===== src/rtl/fifo_wr_arb.sv =====
// Packet-granular round-robin arbiter for the write port of the host-bound FIFO.
// A grant is issued only with enough FIFO free space and is held until the packet's last word.
module fifo_wr_arb #(
  parameter int N_REQ       = 4,
  parameter int DATA_W      = 8,
  parameter int ADDR_W      = 10,
  parameter int WORDS_TOTAL = 2**ADDR_W,
  parameter int FREE_MIN    = 16
) (
  input  logic                      wclk,
  input  logic                      wrst,
  input  logic [N_REQ-1:0]          req_valid,
  input  logic [N_REQ*DATA_W-1:0]   req_data,
  input  logic [N_REQ-1:0]          req_last,
  output logic [N_REQ-1:0]          req_ready,
  output logic [DATA_W-1:0]         fifo_wdata,
  output logic                      fifo_wen,
  input  logic                      fifo_wfull,
  input  logic [ADDR_W:0]           fifo_wload,
  output logic                      busy,
  output logic [$clog2(N_REQ)-1:0]  grant_id,
  output logic                      pkt_done,
  output logic [15:0]               pkt_len
);

  localparam int ID_W = $clog2(N_REQ);
  localparam int LW   = ADDR_W + 1;
  localparam logic [LW-1:0] TOTAL = LW'(WORDS_TOTAL);
  localparam logic [LW-1:0] FMIN  = LW'(FREE_MIN);

  typedef enum logic {IDLE, BURST} state_t;

  state_t            state, state_nxt;
  logic [ID_W-1:0]   last_grant;
  logic [ID_W-1:0]   cand, sel_id;
  logic              sel_found;
  logic [LW-1:0]     free;
  logic [15:0]       cnt, cnt_inc;
  logic              gvalid, glast;
  logic [DATA_W-1:0] gdata;
  logic              grant_go, xfer;

  // Walk sources starting after the last grant, wrapping at N_REQ-1 (N_REQ need not be a power of 2).
  always_comb begin
    cand      = last_grant;
    sel_id    = '0;
    sel_found = 1'b0;
    for (int unsigned i = 0; i < N_REQ; i++) begin
      cand = (cand == ID_W'(N_REQ - 1)) ? '0 : cand + ID_W'(1);
      if (!sel_found && req_valid[cand]) begin
        sel_found = 1'b1;
        sel_id    = cand;
      end
    end
  end

  always_comb begin
    free = (fifo_wload >= TOTAL) ? '0 : TOTAL - fifo_wload;
  end

  always_comb begin
    gvalid = 1'b0;
    glast  = 1'b0;
    gdata  = '0;
    for (int unsigned i = 0; i < N_REQ; i++) begin
      if (grant_id == ID_W'(i)) begin
        gvalid = req_valid[i];
        glast  = req_last[i];
        gdata  = req_data[i*DATA_W +: DATA_W];
      end
    end
  end

  assign cnt_inc    = (cnt == '1) ? cnt : cnt + 16'd1;
  assign fifo_wdata = gdata;

  always_comb begin
    state_nxt = state;
    req_ready = '0;
    fifo_wen  = 1'b0;
    busy      = 1'b0;
    grant_go  = 1'b0;
    xfer      = 1'b0;
    case (state)
      IDLE: begin
        if (sel_found && free >= FMIN) begin
          grant_go  = 1'b1;
          state_nxt = BURST;
        end
      end
      BURST: begin
        busy = 1'b1;
        for (int unsigned i = 0; i < N_REQ; i++) begin
          req_ready[i] = (grant_id == ID_W'(i)) && !fifo_wfull;
        end
        fifo_wen = gvalid;
        xfer     = gvalid && !fifo_wfull;
        if (xfer && glast) state_nxt = IDLE;
      end
      default: state_nxt = IDLE;
    endcase
  end

  always_ff @(posedge wclk or posedge wrst) begin
    if (wrst) state <= IDLE;
    else      state <= state_nxt;
  end

  always_ff @(posedge wclk or posedge wrst) begin
    if (wrst) begin
      grant_id   <= '0;
      last_grant <= ID_W'(N_REQ - 1);
      cnt        <= '0;
      pkt_done   <= 1'b0;
      pkt_len    <= '0;
    end else begin
      pkt_done <= xfer && glast;
      if (grant_go) begin
        grant_id   <= sel_id;
        last_grant <= sel_id;
        cnt        <= '0;
      end else if (xfer) begin
        cnt <= cnt_inc;
      end
      if (xfer && glast) pkt_len <= cnt_inc;
    end
  end

endmodule


===== config.mk =====
export PLATFORM = asap7
export DESIGN_NAME = fifo_wr_arb
export DESIGN_NICKNAME = d
export VERILOG_FILES = /design/src/rtl/fifo_wr_arb.sv
export SDC_FILE = /design/constraint.sdc
export NUM_CORES = 1
export LEC_CHECK = 0
export BUFFER_PORTS_ARGS = -buffer_cell BUFx2_ASAP7_75t_R
export CORE_MARGIN = 1
export CORE_UTILIZATION = 53
export CORNER = BC
export DETAILED_ROUTE_END_ITERATION = 6
export GPL_ROUTABILITY_DRIVEN = 0
export PLACE_DENSITY = 0.82
export SLEW_MARGIN = 20
export SYNTH_ARGS = -nofsm -noshare
export SYNTH_HDL_FRONTEND = slang
export SYNTH_SLANG_ARGS = --single-unit

===== constraint.sdc =====
# times in ps, capacitances in fF
create_clock -name wclk -period 277 [get_ports wclk]
set_input_delay 27.7 -clock wclk [delete_from_list [all_inputs] [get_ports wclk]]
set_output_delay 27.7 -clock wclk [all_outputs]
set_load 2 [all_outputs]

Yosys cells after proc, flatten, opt, wreduce, memory -nomap -nowiden
Index checks and enable logic that the tools add are counted.
Widths: inputs -> output; s select.
{ "totals": {"input_bits": 54, "output_inout_bits": 33, "reg_bits": 38} }
{ "op_classes": {"magnitude_cmp": 6, "muxes": 44, "n_eq_ne": 8, "reduce_logical": 17, "bitwise_logic": 1, "n_addsub": 6} }
{ "ops": {"columns": ["op", "n"], "rows": [
  ["$mux 16", 3],
  ["$mux 8", 4],
  ["$mux 1", 22],
  ["$add 16x1->16 const B", 1],
  ["$eq 16x16->1 const B", 1],
  ["$mux 2", 8],
  ["$eq 2x2->1 const B", 6],
  ["$lt 2x3->1 const B", 4],
  ["$ge 11x11->1 const B", 1],
  ["$ge 11x5->1 const B", 1],
  ["$logic_and 1x1->1", 11],
  ["$mux 11", 1],
  ["$sub 11x11->11 const A", 1],
  ["$add 2x1->2 const B", 4],
  ["$bmux 1 s2", 4],
  ["$logic_not 1->1", 4],
  ["$mux 4", 1],
  ["$eq 2x1->1 const B", 1],
  ["$logic_not 2->1", 1],
  ["$pmux 1 s2", 1],
  ["$reduce_bool 2->1", 1],
  ["$not 1->1", 1]
]} }

Depth between registers and ports, before layout
Gate-level depths: netlist (run 1).
{ "depth": {"ltp_word": 18, "mapped_depth": 8, "mapped_depth_nobuf": 6} }

Least setup slack after synthesis (run 1)
OpenSTA, ideal clock, no wires.
{ "synth_timing": {"path_type": "flip-flop to flip-flop", "start": "reg cnt[3]", "end": "reg cnt[7]", "t_required_ps": 262.2, "path_stages_with_launch": 9, "arrival_time_ps": 218.2, "setup_time_ps": 14.8, "slack_ps": 44.0, "cell_sequence": "DFFASRHQNx1 > OR5x1 > BUFx3 > OR4x1 > BUFx3 > OR2x2 > BUFx4f > NAND2x2 > OA211x2"} }
{ "synth_between": {"elab_chain_cells": 4, "elab_cells_between_ends": 5, "cone_classes": "add/sub (1); eq/ne (1); mux (3)"} }
{ "synth_lines": {"columns": ["item", "line", "source"], "rows": [
  ["start, declared", "38", "logic [15:0] cnt, cnt_inc;"],
  ["start signal, assigned", "123", "cnt <= cnt_inc;"],
  ["$add 16x1->16 / $eq 16x16->1 (equally long branches)", "74", "assign cnt_inc = (cnt == '1) ? cnt : cnt + 16'd1;"],
  ["$mux 16 (*)", "74", null],
  ["$mux 16 (*)", "122", "end else if (xfer) begin"],
  ["$mux 16 (*)", "118", "if (grant_go) begin"]
]} }
Every way passes the cells marked *; elsewhere a longest branch is shown, timed or not. The select of a mux whose other input is x is not followed.
A chain may end at the register's enable or synchronous reset.

Worst setup path in the final report (run 1)
{ "layout_timing": {"start": "reg grant_id[1]", "end": "out fifo_wdata[6]"} }
{ "layout_between": {"elab_chain_cells": 5, "elab_cells_between_ends": 8, "cone_classes": "eq/ne (3); mux (4); reduce/logical (1)"} }
{ "layout_lines": {"columns": ["item", "line", "source"], "rows": [
  ["start, declared", "21", "output logic [$clog2(N_REQ)-1:0] grant_id,"],
  ["start signal, assigned", "119", "grant_id <= sel_id;"],
  ["$logic_not 2->1", "66", "if (grant_id == ID_W'(i)) begin"],
  ["$mux 8 (3 in a row)", "66", null],
  ["$mux 8 (*)", "66", null],
  ["end, declared", "16", "output logic [DATA_W-1:0] fifo_wdata,"]
]} }
Every way passes the cells marked *; elsewhere a longest branch is shown, timed or not.

==> impl_metrics.yaml, run 1 <==
floorplan:
  die-area_um2: 109
  core_area_um2: 70.5
  rows: 31
  die_x_um: 10.5
  start_util_pct: 53.7
  die-height_um: 10.5
  pin_count: 87
logic_synthesis:
  yosysUniqueCellTypes: 30
  yosysWarnings: 1
  synthTopCellsByArea: "DFFASRHQNx1 (38%), AO21x1 (6.2%), OA211x2 (4.9%)"
  synth_area_um2: 37.9
  ys_seq_elements: 38
  synth_top_area_share_pct: 38.0
  synthCells: 285
  syn_area_per_cell_um2: 0.133
  yosysTopAreaCell: "DFFASRHQNx1"
  ys_seq_area_share_pct: 38.0
status:
  status: "finished clean"
sta:
  fmax_mhz: 4080
  setup_viol: 0
  slew_viol_final: 0
  setup_tns_ps: 0
  hold_violations: 0
  finalCriticalPeriod_ps: 245
  fin_crit_sh_pct: 88.5
  worstMarginPinSlew_ps: 155
  timing.final.ws_setup_ps: 31.9
  final.setup_skew_ps: 4.19
  rsz0062_at_grt: "false"
  slew_headroom_pct: 51.4
global_route:
  grt_max_degree: 24
  grt_overflow: 0
  grt_pass1_wl_mm: 1.30
  grt.total_usage_pct: 8.96
  grt_pass1_vias: 2916
detailed_routing:
  wl_m3_um: 386
  drc_errors: 0
  drtPass1Iterations: 4
  ant_nets: 0
  drt-initial-drc-count: 88
  wirelength_um: 777
  wl_m4_um: 91
  vias: 3057
  wl_m2_um: 240
  post_drt_wl_per_cell_um: 1.66
  viasPerCell: 6.53
finish:
  fin_nets: 459
  area_delta_synth_final_pct: 26.0
  n_antenna_cell: 0
  drive_above_1_share_pct: 45.3
  final_util_pct: 67.7
power_and_ir_drop:
  p_leak_nw: 24.4
  vdd_ir_drop_max_mv: 6.71
  p_per_area_nw_per_um2: 25000
critical_path:
  crit_required_ps: 249
  rr_worst_depth: 5
  rr_endpoint: "cnt[13]$_DFFE_PP0P_"
  cp-end-kind: "output port"
  crit_fanout: 18
  startpoint_type: "flip-flop"
  critPathArrivalTime_ps: 217
  rrSetupSlack_ps: 34
  crit_start: "grant_id[1]$_DFFE_PP0P_"
  crit_type: "reg -> out"
  r2r-start: "cnt[3]$_DFFE_PP0P_"
placement:
  hpwlAfterDp_um: 615
  pre_cts_ws_ps: 40.3
  io_buffers: 86
cts:
  hold_buffers: 0
  clockBufferDepth: 2
  post-cts-setup-buffers: 0
  cts_root_buf: "BUFx2"
  clk_latency_ps: 39
  cts_max_level: 2
  cts_buffers: 5
  cts_resized: 0
  cts_sinks: 38
  cts.clk_slew.worst_paths_ps: 23
  tritoncts: "done"
worst_hold_path:
  hold_path_startpoint: "req_valid[2]"
  worstHoldPathType: "in -> reg"
  holdPathEnd: "grant_id[0]$_DFFE_PP0P_"
  min_path_cells: 4
job:
  drv_cap: 0
[cells in the mapped netlist]
master / number
AND2x2: 21
AND3x1: 9
AND3x2: 1
AND4x1: 11
AO211x2: 2
AO21x1: 27
AO32x1: 1
AOI211x1: 1
AOI21x1: 11
AOI22x1: 4
BUFx2: 14
BUFx3: 5
BUFx4f: 1
DFFASRHQNx1: 38
INVx1: 32
INVx2: 1
NAND2x1: 6
NAND2x2: 1
NAND3x1: 2
NOR2x1: 8
NOR3x1: 1
OA211x2: 16
OA21x2: 14
OAI21x1: 16
OR2x2: 13
OR3x1: 8
OR4x1: 6
OR5x1: 3
TIEHIx1: 1
XNOR2x2: 11
[stage by stage]
stage          total power [W]  area [µm²]  cells  hold WS (ps)
2_1_floorplan         0.000900        39.5    322          37.2
3_3_place_gp           0.00106        46.9    460          38.1
3_5_place_dp           0.00107        46.9    460          38.5
4_1_cts                0.00120        47.7    468          15.2
5_1_grt                0.00124        47.7    468          16.2
6_report               0.00119        47.7    468          15.7
[worst max-delay path, cell delays in order, from the launching register on]
cell and delay, ps:
DFFASRHQNx1 52, BUFx3 26, INVx2 10, BUFx3 24, AO21x1 20, OR2x2 16, OA21x2 12, BUFx2 15
[flip-flops by register name, indices dropped and copies added (netlist names)]
signal,flops
pkt_len,16
cnt,16
grant_id,2
last_grant,2
pkt_done,1
state,1
[where the power goes]
group / internal (W) / switching (W) / total [W]
logic: 0.000355 / 0.000355 / 0.000710
clock network: 0.0000694 / 0.0000675 / 0.000137
registers: 0.000281 / 0.0000668 / 0.000347
total: 0.000705 / 0.000489 / 0.00119
[cell type report]
| cell class | count | area (µm²) |
|---|---|---|
| fillers | 371 | 22.8 |
| multi-input cells | 193 | 20.4 |
| flip-flops and latches | 38 | 14.4 |
| repair buffers | 96 | 7.14 |
| well taps | 62 | 1.81 |
| tie cells | 38 | 1.66 |
| inverters | 33 | 1.46 |
| clock buffers | 8 | 0.846 |
[placed cells by master, fill, tap and decap left out]
cell type	instances
OAI21x1	16
NAND2x2	1
INVx1	32
AOI211x1	1
NAND2x1	6
OA211x2	16
NAND3x1	2
OR2x2	13
AND3x1	9
TIEHIx1	38
AO211x2	2
AND3x2	1
AND2x2	21
OR4x1	6
AOI21x1	11
AND4x1	11
OA21x2	14
AO32x1	1
NOR2x1	8
AO21x1	27
OR5x1	3
DFFASRHQNx1	38
AOI22x1	4
BUFx3	10
NOR3x1	1
XNOR2x2	11
BUFx12	1
BUFx2	92
INVx2	1
OR3x1	8
BUFx8	1
[routing by layer]
layer,track usage [%],part of all wire (%)
M7,0,0
M6,0,0
M5,4.63,7.5
M4,3.49,12
M3,18.5,50
M2,17.4,31
[worst max-delay path by stage]
stage                           to  cells after the start  slack (ps)
6_report             fifo_wdata[6]                      7          32
3_5_place_dp   cnt[13]$_DFFE_PP0P_                      5          40
3_3_place_gp   cnt[13]$_DFFE_PP0P_                      5          43
4_1_cts              fifo_wdata[6]                      7          33
2_1_floorplan   cnt[7]$_DFFE_PP0P_                      8          44
5_1_grt              fifo_wdata[4]                      7          23
[kinds of logic after synthesis]
logic type      share of synthesized area, %
buf+inv                                 8.00
compound gates                          26.8
xor+xnor                                4.66
other cells                            0.115
flops                                   38.0
simple gates                            22.4
No activity file was read; power rests on OpenSTA's default activity.
==> run 2, diff against run 1 <==
--- a/config.mk
+++ b/config.mk
@@ -7,11 +7,11 @@
 export LEC_CHECK = 0
 export BUFFER_PORTS_ARGS = -buffer_cell BUFx2_ASAP7_75t_R
 export CORE_MARGIN = 1
-export CORE_UTILIZATION = 53
+export CORE_UTILIZATION = 57
 export CORNER = BC
 export DETAILED_ROUTE_END_ITERATION = 6
 export GPL_ROUTABILITY_DRIVEN = 0
-export PLACE_DENSITY = 0.82
+export PLACE_DENSITY = 0.87
 export SLEW_MARGIN = 20
 export SYNTH_ARGS = -nofsm -noshare
 export SYNTH_HDL_FRONTEND = slang
==> constraint.sdc (replaced) <==
# times in ps, capacitances in fF
create_clock -name wclk -period 315 [get_ports wclk]
set_input_delay 31.5 -clock wclk [delete_from_list [all_inputs] [get_ports wclk]]
set_output_delay 31.5 -clock wclk [all_outputs]
set_load 2 [all_outputs]
==> impl_metrics.yaml, run 2 (same netlist as run 1, synthesis figures left out) <==
finish:
  area_delta_synth_final_pct: 24.8
  reg.largest.list: "cnt (16), pkt_len (16)"
  design_area_um2: 47.3
  n_antenna_cell: 0
  stdcell_count: 460
  mostFrequentLayoutCells: "BUFx2 (91), DFFASRHQNx1 (38), TIEHIx1 (38)"
  drive_above_1_share_pct: 44.8
  fin_nets: 455
  final_common_cell: "BUFx2"
placement:
  dp.cells: 452
  io_buffers: 86
  post_dp_cell_area_um2: 46.4
  hpwlAfterDp_um: 612
worst_hold_path:
  worstHoldPathType: "in -> async"
sta:
  whs_ps: 17.8
  hold_violations: 0
  slew_viol_final: 0
  worstMarginPinSlew_ps: 129
  setup_viol: 0
  setup_tns_ps: 0
  rsz0062_at_grt: "false"
  slew_headroom_pct: 59.7
  fmax_mhz: 3680
  final.setup_skew_ps: 3.70
  fin_crit_sh_pct: 86.3
  finalCriticalPeriod_ps: 272
global_route:
  grt_pass1_vias: 2914
  grt.total_usage_pct: 9.46
  grt_max_degree: 21
  grt_overflow: 0
  grt_pass1_wl_mm: 1.26
floorplan:
  rows: 29
  core_area_um2: 63.4
  pin_count: 87
  die_x_um: 10.2
  start_util_pct: 59.7
  die-height_um: 10.2
  die-area_um2: 103
power_and_ir_drop:
  cell_internal_pwr_w: 0.000611
  combinationalPowerShare_pct: 57.9
  p_per_area_nw_per_um2: 22100
  switching_power_w: 0.000433
  clkPwrFrac_pct: 11.7
  p_leak_nw: 24.1
  vdd_ir_drop_max_mv: 5.37
  swShare_pct: 41.5
  seqPwrFrac_pct: 30.4
critical_path:
  crit_fanout: 18
  crit_type: "reg -> reg"
  critPathArrivalTime_ps: 298
  startpoint_type: "flip-flop"
  rrSetupSlack_ps: 43
  rr_worst_depth: 6
  cp-end-kind: "flip-flop"
  crit_required_ps: 341
cts:
  post-cts-setup-buffers: 0
  clockBufferDepth: 2
  cts_buffers: 5
  cts.clk_slew.worst_paths_ps: 27
  tritoncts: "done"
  hold_buffers: 0
  cts_max_level: 2
  cts_sinks: 38
  clk_latency_ps: 40
  cts_resized: 0
  cts_root_buf: "BUFx2"
job:
  drv_cap: 0
detailed_routing:
  vias: 2961
  post_drt_wl_per_cell_um: 1.67
  drt-initial-drc-count: 53
  viasPerCell: 6.44
  ant_nets: 0
  wirelength_um: 769
  drtPass1Iterations: 3
  drc_errors: 0
status:
  status: "finished clean"
[run 2: changes by cell type in the layout (fill, tap and decap cells not counted)]
cell,delta
BUFx3,-4
INVx4,+1
BUFx2,-1
[run 2: final cells by class]
cell class / count / area (µm²)
multi-input combinational: 193 / 20.4
fill: 355 / 16.1
sequential: 38 / 14.4
timing repair buffer: 92 / 6.79
tap: 58 / 1.69
tie: 38 / 1.66
inverter: 33 / 1.46
clock buffer: 7 / 0.773
clock inverter: 1 / 0.0875
[run 2: layer usage]
metal  vias up  GRT usage [%]  wire length (µm)
M7           -              0                 0
M6           0              0                 0
M5           0           4.62                53
M4          57           3.71                80
M3         192           19.2               380
M2        1537           19.0               255
M1        1175              -                 -
[run 2: power groups by stage]
stage	logic [W]	clock network (W)	registers, W
after floorplan	0.000487	0	0.000304
after global placement	0.000601	0	0.000321
after detailed placement	0.000606	0	0.000323
after CTS	0.000607	0.000124	0.000318
after global routing	0.000633	0.000129	0.000322
final	0.000604	0.000123	0.000317
[run 2: path summary, 6_finish.rpt]
kind	from	endpoint
worst max-delay path	grant_id[1]$_DFFE_PP0P_	pkt_len[1]$_DFFE_PP0P_
worst min-delay path	wrst	pkt_len[12]$_DFFE_PP0P_
worst max register to register	grant_id[1]$_DFFE_PP0P_	pkt_len[1]$_DFFE_PP0P_
worst min register to register	pkt_len[6]$_DFFE_PP0P_	pkt_len[6]$_DFFE_PP0P_
max in group asynchronous	wrst	pkt_len[0]$_DFFE_PP0P_
min in group wclk	req_valid[2]	grant_id[0]$_DFFE_PP0P_
[run 2: through the flow]
stage | total power [W] | setup WS [ps] | utilization (%)
6_report | 0.00104 | 43.2 | 74.6
5_1_grt | 0.00108 | 34.9 | 74.6
4_1_cts | 0.00105 | 45.4 | 74.6
3_5_place_dp | 0.000929 | 49.9 | 73.2
3_3_place_gp | 0.000922 | 53.1 | 73.2
2_1_floorplan | 0.000791 | 82.0 | -
[run 2: worst max-delay path: stages, from the launching register on]
cell and delay (ps):
DFFASRHQNx1 85, NAND2x1 9, OA211x2 28, NOR2x1 34, NAND2x1 48, BUFx3 34, OAI21x1 13
